## config.mk

```make
export PLATFORM = ihp-sg13g2
export DESIGN_NAME = fetch_stage
export DESIGN_NICKNAME = d
export VERILOG_FILES = /design/src/rtl/fetch_stage_pkg.sv /design/src/rtl/fetch_next_pc.sv /design/src/rtl/fetch_stage.sv
export SDC_FILE = /design/constraint.sdc
export NUM_CORES = 1
export LEC_CHECK = 0
export BUFFER_PORTS_ARGS = -buffer_cell sg13g2_buf_2
export CAP_MARGIN = 20
export CORE_MARGIN = 17
export CORE_UTILIZATION = 50
export CTS_CLUSTER_SIZE = 6
export DETAILED_ROUTE_END_ITERATION = 16
export PLACE_DENSITY = 0.94
export SLEW_MARGIN = 20
export SYNTH_ARGS = -nofsm -noshare
export SYNTH_HDL_FRONTEND = slang
export SYNTH_SLANG_ARGS = --single-unit
```

## constraint.sdc

```tcl
create_clock -name clk -period 1.9 [get_ports clk]
set_clock_uncertainty 0.05 [all_clocks]
set_input_delay 0.19 -clock clk [delete_from_list [all_inputs] [get_ports clk]]
set_output_delay 0.19 -clock clk [all_outputs]
set_load 0.02 [all_outputs]
```

## src/rtl/fetch_stage_pkg.sv

```systemverilog
// fetch_stage_pkg: shared pipeline constants (datapath width, PC-select encodings, reset PC, NOP).
package fetch_stage_pkg;
    localparam int          XLEN        = 32;
    localparam logic [1:0]  PC_SEL_SEQ  = 2'b00;
    localparam logic [1:0]  PC_SEL_BR   = 2'b01;
    localparam logic [1:0]  PC_SEL_JALR = 2'b10;
    localparam logic [31:0] RESET_PC    = 32'h0000_2000;
    localparam logic [31:0] NOP         = 32'd0;
endpackage

```

## src/rtl/fetch_next_pc.sv

```systemverilog
// fetch_next_pc: combinational next-PC selector with word alignment of redirect targets.
//   pc, pc_sel, br_target, jalr_target, advance -> redirect, next_pc, pc_plus_4
module fetch_next_pc #(
    parameter int XLEN = fetch_stage_pkg::XLEN
) (
    input  logic [XLEN-1:0] pc,
    input  logic [1:0]      pc_sel,
    input  logic [XLEN-1:0] br_target,
    input  logic [XLEN-1:0] jalr_target,
    input  logic            advance,
    output logic            redirect,
    output logic [XLEN-1:0] next_pc,
    output logic [XLEN-1:0] pc_plus_4
);
    import fetch_stage_pkg::*;

    logic [XLEN-1:0] target;

    always_comb begin
        redirect    = pc_sel == PC_SEL_BR || pc_sel == PC_SEL_JALR;
        target      = pc_sel == PC_SEL_JALR ? jalr_target : br_target;
        target[1:0] = 2'b00;
        pc_plus_4   = pc + XLEN'(4);
        next_pc     = redirect ? target : advance ? pc_plus_4 : pc;
    end
endmodule

```

## src/rtl/fetch_stage.sv

```systemverilog
// fetch_stage: IF stage; owns the fetch PC, keeps one imem request outstanding, buffers under stall,
// applies execute redirects and drops wrong-path responses.
//   in : clk, rst (async, active-low), stallF, pc_sel, br_target, jalr_target,
//        imem_req_ready, imem_resp_valid, imem_resp_data
//   out: imem_req_valid, imem_req_addr, pcF, pc_plus_4F, instrF, instr_validF
module fetch_stage #(
    parameter int              XLEN     = fetch_stage_pkg::XLEN,
    parameter logic [XLEN-1:0] RESET_PC = fetch_stage_pkg::RESET_PC
) (
    input  logic            clk,
    input  logic            rst,
    input  logic            stallF,
    input  logic [1:0]      pc_sel,
    input  logic [XLEN-1:0] br_target,
    input  logic [XLEN-1:0] jalr_target,
    output logic            imem_req_valid,
    input  logic            imem_req_ready,
    output logic [XLEN-1:0] imem_req_addr,
    input  logic            imem_resp_valid,
    input  logic [31:0]     imem_resp_data,
    output logic [XLEN-1:0] pcF,
    output logic [XLEN-1:0] pc_plus_4F,
    output logic [31:0]     instrF,
    output logic            instr_validF
);
    import fetch_stage_pkg::*;

    typedef enum logic [1:0] {FS_REQ, FS_WAIT, FS_HOLD} fs_state_e;

    fs_state_e       state_q, state_d;
    logic [XLEN-1:0] pc_q, pc_d;
    logic            drop_q, drop_d;
    logic [31:0]     buf_q, buf_d;
    logic            redirect, deliver, advance;

    fetch_next_pc #(.XLEN(XLEN)) u_next_pc (
        .pc          (pc_q),
        .pc_sel      (pc_sel),
        .br_target   (br_target),
        .jalr_target (jalr_target),
        .advance     (advance),
        .redirect    (redirect),
        .next_pc     (pc_d),
        .pc_plus_4   (pc_plus_4F)
    );

    always_comb begin
        // A redirect kills whatever would be presented this cycle.
        deliver        = !redirect && ((state_q == FS_WAIT && imem_resp_valid && !drop_q) || state_q == FS_HOLD);
        advance        = deliver && !stallF;
        instr_validF   = deliver;
        instrF         = !deliver ? NOP : state_q == FS_HOLD ? buf_q : imem_resp_data;
        imem_req_valid = rst && state_q == FS_REQ;
        imem_req_addr  = pc_q;
        pcF            = pc_q;
        state_d        = state_q;
        drop_d         = drop_q;
        buf_d          = buf_q;
        case (state_q)
            FS_REQ: begin
                // A request accepted alongside a redirect is already wrong-path.
                if (imem_req_ready) begin
                    state_d = FS_WAIT;
                    drop_d  = redirect;
                end
            end
            FS_WAIT: begin
                if (imem_resp_valid) begin
                    drop_d  = 1'b0;
                    buf_d   = imem_resp_data;
                    state_d = (!drop_q && !redirect && stallF) ? FS_HOLD : FS_REQ;
                end else if (redirect) begin
                    drop_d = 1'b1;
                end
            end
            FS_HOLD: state_d = (redirect || !stallF) ? FS_REQ : FS_HOLD;
            default: state_d = FS_REQ;
        endcase
    end

    always_ff @(posedge clk or negedge rst) begin
        if (!rst) begin
            state_q <= FS_REQ;
            pc_q    <= RESET_PC;
            drop_q  <= 1'b0;
            buf_q   <= NOP;
        end else begin
            state_q <= state_d;
            pc_q    <= pc_d;
            drop_q  <= drop_d;
            buf_q   <= buf_d;
        end
    end
endmodule

```

Word level (Yosys, flattened, before mapping):

Index checks and enable logic that the tools add are counted.

* bits in registers: 67
* bits of input ports: 103
* output and inout port bits: 130
* word-level logic and storage cells: 45

* add/sub/neg operators: 1
* equal/unequal tests: 7
* multiplexer cells: 14
* reduce and logical (&&, ||, !) cells: 19

Operators by type and width (count)
* 32-bit two-way mux: 5
* 32-bit by 3-bit adder with 32-bit output, second input constant: 1
* 2-bit two-way mux: 4
* 1-bit logical AND: 7
* 2-bit case mux with 3 select lines: 1
* 2-bit by 1-bit == test with 1-bit output, second input constant: 2
* 2-bit == test, second input constant: 2
* 2-bit inequality test, second input constant: 2
* 2-bit AND reduction: 2
* 2-bit nonzero test: 2
* 1-bit logical NOT: 3
* 1-bit logical OR: 3
* 1-bit two-way mux: 3
* 3-bit inequality test, second input constant: 1
* 3-bit AND reduction: 1
* 2-bit logical NOT: 1
* 1-bit case mux with 2 select lines: 1

Depth between registers and ports, before layout:

Gate-level depths: netlist of run 1.

* word-level depth: 8
* mapped depth: 9
* mapped depth without buffers: 5

Cells and area by module:

From an unflattened synthesis of run 1, not the netlist that was laid out.

* cells, all modules: 573
* area total of the unflattened synthesis: 8819.5 sq um

By module, submodules not included
* fetch_stage: times used 1, cells each 302, area an instance 5940.3 sq um, seq. area each 3282.2 sq um
* fetch_next_pc: times used 1, cells each 271, area an instance 2879.2 sq um, seq. area each 0.0 sq um

Least setup slack after synthesis of run 1:

No wires, ideal clock.

* kind: register to output
* start: reg pc_q[2], in the netlist imem_req_addr[2]
* end: out pc_plus_4F[29]
* arrival: 1.380 ns
* slack: 0.280 ns
* stages on the path, launching flop included: 9
* buffers on the path: 3
* cell sequence: dfrbpq_1 > buf_8 > nand4_1 > buf_4 > nor4_2 > nand3_1 > buf_4 > or2_1 > xnor2_1

* longest elaborated chain between the ends: 1

RTL lines
* from (decl): line fetch_stage.sv:31 `logic [XLEN-1:0] pc_q, pc_d;`
* from (signal assigned): line fetch_stage.sv:89 `pc_q <= pc_d;`
* 32-bit by 3-bit adder with 32-bit output: line fetch_next_pc.sv:23 `pc_plus_4 = pc + XLEN'(4);`
* to (decl): line fetch_stage.sv:22 `output logic [XLEN-1:0] pc_plus_4F,`

Every way passes these cells.

Final worst setup path of run 1:

* start: reg pc_q[8], in the netlist imem_req_addr[8]
* end: out pc_plus_4F[30]

The elaborated chain is that of the path after synthesis.

==> impl_results.rst, run 1 <==
.. list-table::
   :header-rows: 1

   * - Metric
     - Value
   * - Share of the synthesized area in compound gates (AO/OA/AOI/OAI)
     - 0.165
   * - TritonRoute pass-1 iters
     - 4
   * - Critical path arrival
     - 1690 ps
   * - Pin count of the biggest net entering global routing
     - 17
   * - Endpoint required time on the critical path
     - 1660 ps
   * - Overall routing resource usage
     - 0.116
   * - Worst vdd ir
     - 25,500 uV
   * - Area enclosed by the die boundary
     - 27,100 sq um
   * - Number of standard-cell rows in the floorplan
     - 34
   * - Number of antenna cells inserted
     - 0
   * - Combinational family with the most area after synthesis
     - simple AND/OR/NAND/NOR gates
   * - Violated checks
     - fanout limit, setup timing
   * - Total cell area at the placement stage
     - 10,400 sq um
   * - # IOs
     - 233
   * - Chain of cells forming the critical path
     - nand3_1, or3_1, nor4_2, nand4_1, xnor2_1, buf_2
   * - Final period demand of the worst path
     - 1930 ps
   * - Netlist cell types
     - 31
   * - GR Overflow Total
     - 0
   * - ANT nets after route
     - 0
   * - Total of buffers placed on input and output ports
     - 222
   * - Number of design-rule violations left by the first detailed-router iteration
     - 523
   * - Pins over their fanout limit
     - 1
   * - Total of flip-flops plus latches after synthesis
     - 65
   * - Post-synthesis sequential area ratio
     - 0.373
   * - Total number of clock tree sinks
     - 65
   * - Upper clock frequency limit
     - 518 MHz
   * - Min-delay worst type
     - input pin to flop
   * - Slew @ Worst Pin
     - 363 ps
   * - Crit-path slowest cell
     - sg13g2_dfrbpq_1
   * - Wire length on Metal2
     - 13.1 mm
   * - Area of the core region
     - 16,700 sq um
   * - Fraction of the mapped netlist area in simple logic gates
     - 0.229
   * - Final Total Pwr
     - 5.13 mW
   * - Final-layout fill cell count
     - 765
   * - WS Path Type
     - flop to output pin
   * - P_leak
     - 410 nW
   * - Via Count
     - 5,651
   * - Highest fanout seen on the critical path
     - 7
   * - Commonest cells after routing, fill and taps aside
     - sg13g2_buf_2 (232), sg13g2_buf_1 (87), sg13g2_nand2_1 (85)
   * - Area Overhead vs Synth
     - 36.6%
   * - Total Metal4 wirelength after detailed routing
     - 1.84 mm
   * - HPWL after DPL
     - 19.0 mm
   * - Finish-stage setup viols
     - 2
   * - Area share of xor/xnor cells in the synthesized design
     - 0.0527
   * - Initial antenna violation count
     - 0
   * - Layout net count
     - 997
   * - Vias per inst
     - 6.23
   * - Clock insertion delay at the later pin of the skew report
     - 340 ps
   * - Cell type group with the largest total delay on the critical path
     - simple AND/OR/NAND/NOR gates
   * - Register-to-register setup slack
     - 160 ps
   * - Well-Tap Cells
     - 0
   * - Total detailed-routing wirelength
     - 26.3 mm
   * - Result of the run
     - finished, violations left
   * - Max Cap Violations
     - 0
   * - Final Hold Fails
     - 0
   * - Horizontal die dimension
     - 165 um
   * - Via count of the first global-routing pass
     - 5,149
   * - Average footprint of a synthesized cell
     - 14.0 sq um
   * - Commonest non-fill, non-tap cell in the layout
     - sg13g2_buf_2
   * - Period utilisation layout
     - 1.02
   * - Power per cell area
     - 440 nW/um^2
   * - Wire length on Metal3
     - 11.4 mm
   * - Startpoint types
     - flop
   * - Proportion of layout cells with a drive suffix above 1
     - 0.305
   * - Share of synthesized area spent on multiplexers
     - 0.0744
   * - Combined area of all synthesized cells
     - 8530 sq um
   * - Worst slew margin
     - 0.855
   * - Buf/Inv on CP
     - 1
   * - Endpoint type of the worst setup path
     - output pin
   * - Starting density of the core
     - 0.510
   * - Clock input transition at the sequential cells of the worst setup and hold paths
     - 30 ps
   * - Clock tree from TritonCTS
     - done
   * - Cell count after synthesis
     - 610
   * - Height of the die
     - 165 um
   * - Average routed wire per standard cell
     - 29.0 um
   * - H-tree depth
     - 4
   * - Largest stage delay, worst path
     - 280 ps
   * - Finished Cell Area
     - 11,700 sq um
   * - Global-route wire length before repair
     - 35.5 mm
   * - Clock Tree Root
     - sg13g2_buf_4
   * - Routability congestion estimate from global placement
     - 0.608
   * - Yosys warnings
     - 1
   * - Cts bufs inserted
     - 17
   * - Max Root-Sink Buffers
     - 2
   * - Unrepaired setup endpoints after global routing
     - true
   * - Final WS setup
     - -29.3 ps
   * - Multi-input combinational cell area
     - 4500 sq um
   * - Number of max-slew violations in the final report
     - 0
   * - DRC violations left
     - 0
   * - Area taken by flip-flops and latches
     - 3210 sq um
## area by class of cell
type	count	area share
clock inverter	15	0.00700
inverter	30	0.0140
tie	6	0.00374
timing repair buffer	351	0.281
sequential	65	0.275
multi-input combinational	423	0.386
clock buffer	17	0.0336
## synth_stat cells
master	n	area share
sg13g2_nand3_1	22	0.023
sg13g2_nor3_1	8	0.0085
sg13g2_xnor2_1	22	0.037
sg13g2_nor4_1	4	0.0051
sg13g2_or4_1	5	0.0085
sg13g2_nand2b_1	8	0.0085
sg13g2_nor4_2	2	0.0051
sg13g2_dfrbpq_1	65	0.37
sg13g2_buf_2	6	0.0064
sg13g2_or3_1	5	0.0074
sg13g2_and3_1	4	0.0060
sg13g2_a21oi_1	66	0.070
sg13g2_nand3b_1	4	0.0060
sg13g2_nand4_1	17	0.022
sg13g2_inv_1	30	0.019
sg13g2_and2_1	6	0.0064
sg13g2_and4_1	8	0.014
sg13g2_tielo	1	0.00085
sg13g2_buf_8	2	0.0055
sg13g2_xor2_1	9	0.015
sg13g2_nor2_1	21	0.018
sg13g2_or2_1	4	0.0043
sg13g2_nor2b_1	13	0.014
sg13g2_o21ai_1	24	0.026
sg13g2_buf_1	80	0.068
sg13g2_mux2_1	35	0.074
sg13g2_nand2_1	86	0.073
sg13g2_a21o_1	12	0.018
sg13g2_a22oi_1	30	0.038
sg13g2_buf_4	3	0.0051
sg13g2_a221oi_1	8	0.014
## sequential cells by signal, summed over array words and instances (netlist names)
name and flops:
drop_q 1, state_q 2, imem_req_addr 30, buf_q 32
## power breakdown
part           total [mW]  internal [mW]  switching (mW)
combinational        1.49          0.653           0.840
clock                1.09          0.658           0.433
sequential           2.55           2.35           0.194
## metal layers
layer / vias up / part of all wire / global-route usage
Metal1: 2709 / - / -
Metal2: 2616 / 0.50 / 0.288
Metal3: 320 / 0.43 / 0.182
Metal4: 6 / 0.070 / 0.00526
Metal5: - / 0.0013 / 0
## worst register-to-register path: cells and delay by family, from the launching register on
family	cells	stage delay, ps
buf+inv	7	780
flops	1	190
simple gates	3	340
compound gates	2	230
## through the flow
step	setup slack, ps	std cells	hold WS (ps)	utilization	TNS [ps]
final	-29.3	907	5.77	0.697	-39.1
after global routing	-116	907	0.972	0.697	-518
after CTS	0.121	860	0.302	0.658	0
after detailed placement	195	815	258	0.621	0
after global placement	227	815	258	0.621	0
after floorplan	280	615	237	-	0
## cells by family after synthesis
| kind of cell | after synthesis |
|---|---|
| compound gates | 140 |
| buf+inv | 121 |
| simple gates | 217 |
| xor+xnor | 31 |
| flops | 65 |
| mux | 35 |
| other cells | 1 |
## final timing paths
kind / startpoint / to / cells past startpoint
hold / removal: jalr_target[7] / imem_req_addr[7]$_DFFE_PN0P_ / 3
setup / recovery: imem_req_addr[8]$_DFFE_PN0P_ / pc_plus_4F[30] / 6
setup reg to reg: imem_req_addr[5]$_DFFE_PN0P_ / imem_req_addr[27]$_DFFE_PN0P_ / 12
max in group asynchronous: rst / state_q[1]$_DFFE_PN0P_ / 3
min in group asynchronous: rst / buf_q[18]$_DFFE_PN0P_ / 2
hold reg to reg: buf_q[18]$_DFFE_PN0P_ / buf_q[18]$_DFFE_PN0P_ / 1
## what timing repair did
| item | 4_1_cts | 5_1_grt |
|---|---|---|
| setup buffers | 10 | 24 |
| resized for setup | 6 | 23 |
| pin swaps | 8 | 13 |
| hold endpoints to repair | 3 | 23 |
| hold buffers | 3 | 23 |
| setup endpoints to repair | 12 | 33 |
Note: power is estimated with default switching activity, not from simulation.
==> inputs of run 2 (changes only) <==
--- a/config.mk
+++ b/config.mk
@@ -5,10 +5,11 @@
 export SDC_FILE = /design/constraint.sdc
 export NUM_CORES = 1
 export LEC_CHECK = 0
+export ABC_AREA = 1
 export BUFFER_PORTS_ARGS = -buffer_cell sg13g2_buf_2
 export CAP_MARGIN = 20
 export CORE_MARGIN = 17
-export CORE_UTILIZATION = 50
+export CORE_UTILIZATION = 48
 export CTS_CLUSTER_SIZE = 6
 export DETAILED_ROUTE_END_ITERATION = 16
 export PLACE_DENSITY = 0.94
==> impl_results.rst, run 2 <==
.. list-table::
   :header-rows: 1

   * - Metric
     - Value
   * - Commonest non-fill, non-tap cell in the layout
     - sg13g2_buf_2
   * - Final WS setup
     - -680 ps (-651 ps)
   * - Combined area of all synthesized cells
     - 7200 sq um (-16%)
   * - Cts bufs inserted
     - 17 (unchanged)
   * - Flip-flop count of the largest register, all copies and words added
     - 32 (unchanged)
   * - Chain of cells forming the critical path
     - nand2_2, nor3_2, nand4_1, nor3_2, nand4_1, buf_2, nor3_2, nand3_1, nor3_2, buf_2, nand4_1, o21ai_1, and2_2, buf_8
   * - Area Overhead vs Synth
     - 47.9%
   * - Layout net count
     - 913 (-8.4%)
   * - Height of the die
     - 156 um (-5.0%)
   * - Post-layout util
     - 0.745 (+0.0478)
   * - Max Cap Violations
     - 0 (unchanged)
   * - Result of the run
     - finished, violations left
   * - HPWL after DPL
     - 18.3 mm (-3.5%)
   * - Average footprint of a synthesized cell
     - 14.6 sq um (+4.6%)
   * - WS Path Type
     - flop to output pin
   * - Total of flip-flops plus latches after synthesis
     - 65 (unchanged)
   * - Violated checks
     - fanout limit, setup timing
   * - Area contributors post-synth
     - sg13g2_dfrbpq_1 (44%), sg13g2_nand2_1 (10%), sg13g2_mux2_1 (8.1%)
   * - Netlist cell types
     - 24 (-23%)
   * - Clock Tree Root
     - sg13g2_buf_4
   * - Post-Route Setup TNS
     - -9900 ps (-9860 ps)
   * - Number of design-rule violations left by the first detailed-router iteration
     - 546 (+4.4%)
   * - Clock tree from TritonCTS
     - done
   * - Yosys warnings
     - 1 (unchanged)
   * - Pins over their fanout limit
     - 1 (unchanged)
   * - Upper clock frequency limit
     - 388 MHz (-25%)
   * - Commonest cells after routing, fill and taps aside
     - sg13g2_buf_2 (231), sg13g2_buf_1 (103), sg13g2_nand2_1 (89)
   * - Clock insertion delay at the later pin of the skew report
     - 330 ps (about the same)
   * - Number of standard-cell rows in the floorplan
     - 31 (-8.8%)
   * - Via count of the first global-routing pass
     - 4,619 (-10%)
   * - Post-synth top area cell
     - sg13g2_dfrbpq_1
   * - Crit. Startpoint
     - imem_req_addr[2]$_DFFE_PN0P_
   * - Worst reg2reg path depth
     - 17 (+5)
   * - GR Overflow Total
     - 0 (unchanged)
   * - Worst reg2reg path startpoint
     - imem_req_addr[2]$_DFFE_PN0P_
   * - Routability congestion estimate from global placement
     - 0.578 (-5.0%)
   * - Unrepaired setup endpoints after global routing
     - true
   * - Worst slew margin
     - 0.849 (-0.00652)
   * - Primary flip-flop cell chosen by synthesis mapping
     - sg13g2_dfrbpq_1
   * - Cell type group with the largest total delay on the critical path
     - simple AND/OR/NAND/NOR gates
   * - H-tree depth
     - 4 (unchanged)
   * - Crit-path most repeated cell
     - sg13g2_nor3_2
   * - Area enclosed by the die boundary
     - 24,500 sq um (-9.7%)
   * - Pin count of the biggest net entering global routing
     - 17 (unchanged)
   * - Share of Yosys cell area claimed by the top area cell type
     - 0.443 (+0.0694)
   * - Final Hold Fails
     - 0 (unchanged)
   * - Worst vdd ir
     - 13,100 uV (-48%)
   * - ANT nets after route
     - 0 (unchanged)
   * - Number of antenna cells inserted
     - 0 (unchanged)
   * - Critical path arrival
     - 2340 ps (+650 ps)
   * - Slew @ Worst Pin
     - 380 ps (+16.4 ps)
   * - Min-delay worst type
     - input pin to async pin
   * - Register-to-register setup slack
     - -390 ps (-550 ps)
   * - Crit-path slowest cell
     - sg13g2_dfrbpq_2
   * - Average routed wire per standard cell
     - 30.1 um (+3.6%)
   * - Cell count after synthesis
     - 492 (-19%)
   * - Initial antenna violation count
     - 0 (unchanged)
   * - Global-route wire length before repair
     - 34.0 mm (-4.4%)
   * - Well-Tap Cells
     - 0 (unchanged)
   * - Overall routing resource usage
     - 0.123 (+0.00754)
   * - Period utilisation layout
     - 1.36 (+0.343)
   * - Via Count
     - 5,086 (-10%)
   * - Largest stage delay, worst path
     - 190 ps (-90 ps)
   * - Startpoint types
     - flop
   * - Endpoint required time on the critical path
     - 1660 ps (about the same)
   * - Most instantiated library cell after synthesis
     - sg13g2_nand2_1
   * - Max Root-Sink Buffers
     - 2 (unchanged)
   * - Buf/Inv on CP
     - 3 (+2)
   * - Proportion of layout cells with a drive suffix above 1
     - 0.367 (+0.0615)
   * - Starting density of the core
     - 0.504 (-0.00674)
   * - Final Total Pwr
     - 5.44 mW (+6.1%)
   * - P_leak
     - 321 nW (-22%)
   * - Vias per inst
     - 6.18 (-0.81%)
   * - Total number of clock tree sinks
     - 65 (unchanged)
   * - Final period demand of the worst path
     - 2580 ps (+651 ps)
   * - Total of buffers placed on input and output ports
     - 222 (unchanged)
   * - Clock input transition at the sequential cells of the worst setup and hold paths
     - 30 ps (about the same)
   * - Endpoint type of the worst setup path
     - output pin
   * - TritonRoute pass-1 iters
     - 5 (+1)
   * - Horizontal die dimension
     - 156 um (-5.0%)
   * - Total detailed-routing wirelength
     - 24.8 mm (-6.0%)
   * - DRC violations left
     - 0 (unchanged)
   * - Highest fanout seen on the critical path
     - 3 (-4)
   * - Post-synthesis sequential area ratio
     - 0.443 (+0.0694)
   * - Power per cell area
     - 511 nW/um^2 (+16%)
   * - Finish-stage setup viols
     - 30 (+28)
   * - Most used standard cells in the synthesized netlist
     - sg13g2_nand2_1 (101), sg13g2_dfrbpq_1 (65), sg13g2_buf_1 (64)
   * - Worst flop-to-flop path endpoint
     - imem_req_addr[29]$_DFFE_PN0P_
   * - # IOs
     - 233 (unchanged)
   * - Area of the core region
     - 14,300 sq um (-15%)
   * - Number of max-slew violations in the final report
     - 0 (unchanged)
   * - Hold Slack
     - 17.1 ps (+11.3 ps)
   * - Reg with most FFs
     - buf_q
-- run 2: changes by cell type in the layout (fill, tap and decap cells not counted), moves of 13 or more --
cell / change
sg13g2_o21ai_1: -14
sg13g2_nand4_1: -14
sg13g2_buf_1: +16
sg13g2_nand2_2: +13
sg13g2_a21oi_1: -27
sg13g2_a221oi_1: +15
sg13g2_nand3_1: -15
-- run 2: worst reg2reg max path: cells and delay by family, from the launching register on --
family,cells,stage delay (ps)
DFF,1,190
buffers and inverters,3,360
and+or+nand+nor,12,1370
AOI/OAI and AO/OA,2,200
-- run 2: layout make-up --
cell class | instances | area (sq um)
clock buffers | 17 | 392
clock inverters | 15 | 81.6
fillers | 618 | 3640
inverters | 48 | 274
multi-input cells | 313 | 3370
flip-flops and latches | 65 | 3190
tie cells | 6 | 43.5
repair buffers | 359 | 3300
-- run 2: metal layers --
layer	vias up	wire length, um	global-route usage
Metal1	2320	-	-
Metal2	2402	13800	0.360
Metal3	362	8400	0.146
Metal4	2	2550	0.0138
Metal5	-	7	0
-- run 2: where the power goes --
part / internal [mW] / switching [mW] / total, mW
Combinational: 0.745 / 0.982 / 1.73
Clock: 0.657 / 0.432 / 1.09
Sequential: 2.41 / 0.218 / 2.63
Total: 3.81 / 1.63 / 5.44
-- run 2: per-stage QoR --
step,area [sq um],setup slack [ps],std cells
2_1_floorplan,7250,-383,497
3_3_place_gp,9390,-95.2,733
3_5_place_dp,9390,-193,733
4_1_cts,10000,-529,776
5_1_grt,10600,-871,823
6_report,10600,-680,823
-- run 2: logic make-up (layout without fill, tap and decap cells) --
logic type / Yosys count / count (layout) / share of synthesized area
and+or+nand+nor: 150 / 150 / 0.165
buffers and inverters: 113 / 439 / 0.102
AOI/OAI and AO/OA: 109 / 109 / 0.165
DFF: 65 / 65 / 0.443
muxes: 32 / 32 / 0.0807
xor gates and xnor gates: 22 / 22 / 0.0444
other: 1 / 6 / 0.00101
-- run 2: worst max-delay path by stage --
| stage | cells after the start | to | slack (ps) |
|---|---|---|---|
| 6_report | 14 | pc_plus_4F[30] | -680 |
| 5_1_grt | 14 | pc_plus_4F[31] | -870 |
| 4_1_cts | 14 | pc_plus_4F[31] | -530 |
| 3_5_place_dp | 14 | pc_plus_4F[30] | -190 |
| 3_3_place_gp | 14 | pc_plus_4F[30] | -100 |
| 2_1_floorplan | 12 | pc_plus_4F[31] | -380 |
-- run 2: what timing repair did --
item | CTS | global route
setup buffers | 11 | 43
endpoints found under the hold margin | 1 | 14
hold buffers | 1 | 14
resized for setup | 15 | 35
pin swaps | 3 | 14
cloned | 0 | 0
endpoints found under the setup margin | 33 | 57
==> inputs of run 3 (changes only) <==
--- a/config.mk
+++ b/config.mk
@@ -12,7 +12,7 @@
 export CORE_UTILIZATION = 48
 export CTS_CLUSTER_SIZE = 6
 export DETAILED_ROUTE_END_ITERATION = 16
-export PLACE_DENSITY = 0.94
+export PLACE_DENSITY_LB_ADDON = 0.08
 export SLEW_MARGIN = 20
 export SYNTH_ARGS = -nofsm -noshare
 export SYNTH_HDL_FRONTEND = slang
==> impl_results.rst, run 3 (synthesis results as in run 2) <==
.. list-table::
   :header-rows: 1

   * - Metric
     - Value
   * - Result of the run
     - finished, violations left
   * - Violated checks
     - fanout limit, setup timing
   * - Finished Cell Area
     - 10,500 sq um (-1.6%)
   * - Wire length on Metal2
     - 10.8 mm (-22%)
   * - Pins over their fanout limit
     - 1 (unchanged)
   * - Worst slew margin
     - 0.889 (+0.0404)
   * - Total detailed-routing wirelength
     - 20.1 mm (-19%)
   * - Power per cell area
     - 508 nW/um^2 (-0.77%)
   * - Via Count
     - 4,371 (-14%)
   * - Vias per inst
     - 5.39 (-13%)
   * - Finish-stage setup viols
     - 22 (-27%)
   * - H-tree depth
     - 4 (unchanged)
   * - Reg with most FFs
     - buf_q
   * - WS Path Type
     - flop to output pin
   * - Critical path arrival
     - 2110 ps (-230 ps)
   * - Upper clock frequency limit
     - 425 MHz (+9.7%)
   * - Height of the die
     - 156 um (unchanged)
   * - Number of standard-cell rows in the floorplan
     - 31 (unchanged)
   * - Wire length on Metal3
     - 8.75 mm (+4.2%)
   * - Routability congestion estimate from global placement
     - 0.586 (+1.5%)
   * - Clock tree from TritonCTS
     - done
   * - Total of buffers placed on input and output ports
     - 222 (unchanged)
   * - Final Hold Fails
     - 0 (unchanged)
   * - Total Metal4 wirelength after detailed routing
     - 533 um (-79%)
   * - Flip-flop count of the largest register, all copies and words added
     - 32 (unchanged)
   * - Pin count of the biggest net entering global routing
     - 17 (unchanged)
   * - Max Root-Sink Buffers
     - 2 (unchanged)
   * - Final-layout fill cell count
     - 702 (+14%)
   * - Average routed wire per standard cell
     - 24.8 um (-18%)
   * - DRC violations left
     - 0 (unchanged)
   * - Startpoint types
     - flop
   * - Commonest cells after routing, fill and taps aside
     - sg13g2_buf_2 (225), sg13g2_buf_1 (102), sg13g2_nand2_1 (96)
   * - ANT nets after route
     - 0 (unchanged)
   * - Proportion of layout cells with a drive suffix above 1
     - 0.351 (-0.0155)
   * - Number of antenna cells inserted
     - 0 (unchanged)
   * - GR Overflow Total
     - 0 (unchanged)
   * - Clock insertion delay at the later pin of the skew report
     - 320 ps (about the same)
   * - Area Overhead vs Synth
     - 45.5%
   * - Number of design-rule violations left by the first detailed-router iteration
     - 259 (-53%)
   * - Endpoint required time on the critical path
     - 1660 ps (about the same)
   * - Commonest non-fill, non-tap cell in the layout
     - sg13g2_buf_2
   * - Max Cap Violations
     - 0 (unchanged)
   * - Layout net count
     - 901 (-1.3%)
   * - Highest fanout seen on the critical path
     - 3 (unchanged)
   * - Final WS setup
     - -452 ps (+228 ps)
   * - Cts bufs inserted
     - 17 (unchanged)
   * - Crit-path most repeated cell
     - sg13g2_nor3_2
   * - Period utilisation layout
     - 1.24 (-0.120)
   * - Area of the core region
     - 14,300 sq um (unchanged)
   * - Overall routing resource usage
     - 0.109 (-0.0144)
   * - Hold Slack
     - 16.7 ps (-0.380 ps)
   * - Final Total Pwr
     - 5.32 mW (-2.4%)
   * - Initial antenna violation count
     - 0 (unchanged)
   * - Chain of cells forming the critical path
     - nand2_2, nor3_2, nand4_1, nor3_2, nand4_1, nor3_2, nand3_1, nor3_2, nand3_1, nor3_2, nand2_2, nand2_2, and2_2, buf_8
   * - Endpoint type of the worst setup path
     - output pin
   * - Largest stage delay, worst path
     - 190 ps (about the same)
   * - Clock Tree Root
     - sg13g2_buf_4
   * - Crit-path slowest cell
     - sg13g2_dfrbpq_2
   * - HPWL after DPL
     - 16.2 mm (-12%)
   * - P_leak
     - 313 nW (-2.3%)
   * - Post-Route Setup TNS
     - -4230 ps (+5670 ps)
   * - Unrepaired setup endpoints after global routing
     - true
   * - Area enclosed by the die boundary
     - 24,500 sq um (unchanged)
   * - Global-route wire length before repair
     - 30.6 mm (-9.8%)
   * - Min-delay worst type
     - input pin to flop
   * - Slew @ Worst Pin
     - 279 ps (-101 ps)
   * - Total cell area at the placement stage
     - 9380 sq um (-0.15%)
   * - TritonRoute pass-1 iters
     - 7 (+2)
   * - Clock input transition at the sequential cells of the worst setup and hold paths
     - 30 ps (about the same)
   * - # IOs
     - 233 (unchanged)
   * - Number of max-slew violations in the final report
     - 0 (unchanged)
   * - Horizontal die dimension
     - 156 um (unchanged)
   * - Final period demand of the worst path
     - 2350 ps (-228 ps)
   * - Well-Tap Cells
     - 0 (unchanged)
   * - Total number of clock tree sinks
     - 65 (unchanged)
   * - Via count of the first global-routing pass
     - 4,704 (+1.8%)
   * - Worst vdd ir
     - 12,200 uV (-6.8%)
   * - Starting density of the core
     - 0.504 (unchanged)
run 3: path summary, 6_finish.rpt:
check                      cells after the start                          from  slack [ps]                       endpoint
max                                           14  imem_req_addr[2]$_DFFE_PN0P_        -450                 pc_plus_4F[31]
min                                            2            imem_resp_data[12]          20          buf_q[12]$_DFFE_PN0P_
max reg2reg                                   17  imem_req_addr[2]$_DFFE_PN0P_        -160  imem_req_addr[29]$_DFFE_PN0P_
min reg2reg                                    1         buf_q[20]$_DFFE_PN0P_         270          buf_q[20]$_DFFE_PN0P_
max in group asynchronous                      3                           rst        1200  imem_req_addr[27]$_DFFE_PN0P_
min in group asynchronous                      1                           rst          70          buf_q[10]$_DFFE_PN0P_
run 3: worst max-delay path, delay by kind of cell, from the launching register on:
kind	cells	cell delay (ps)
simple gates	13	1530
flops	1	190
buf+inv	1	80
run 3: through the flow:
step / instances / utilization / setup slack (ps)
after global routing: 811 / 0.733 / -655
after floorplan: 497 / - / -383
after detailed placement: 733 / 0.657 / -128
final: 811 / 0.733 / -452
after global placement: 733 / 0.657 / -41.6
after CTS: 809 / 0.721 / -459
run 3: repair_timing:
item,CTS,global route
gates cloned,0,0
endpoints found under the hold margin,1,12
setup buffers,44,16
pin swaps,9,9
resized for setup,25,13
hold buffers,1,12
endpoints found under the setup margin,51,68
run 3: layout make-up:
cell class,count,area (sq um),share of cell area
Clock buffer,17,392,0.0374
Clock inverter,15,81.6,0.00780
Inverter,48,278,0.0265
Multi-Input combinational cell,313,3340,0.319
Sequential cell,65,3190,0.305
Tie cell,6,43.5,0.00416
Timing Repair Buffer,347,3150,0.301
run 3: report_power, final:
| part | internal, mW | switching (mW) | total, mW |
|---|---|---|---|
| logic | 0.737 | 0.914 | 1.65 |
| registers | 2.41 | 0.196 | 2.61 |
| clock network | 0.656 | 0.402 | 1.06 |
run 3: per-layer routing:
| metal | share of wire | global-route usage |
|---|---|---|
| Metal2 | 0.54 | 0.275 |
| Metal3 | 0.44 | 0.170 |
| Metal4 | 0.027 | 0.00242 |
| Metal5 | 0 | 0 |
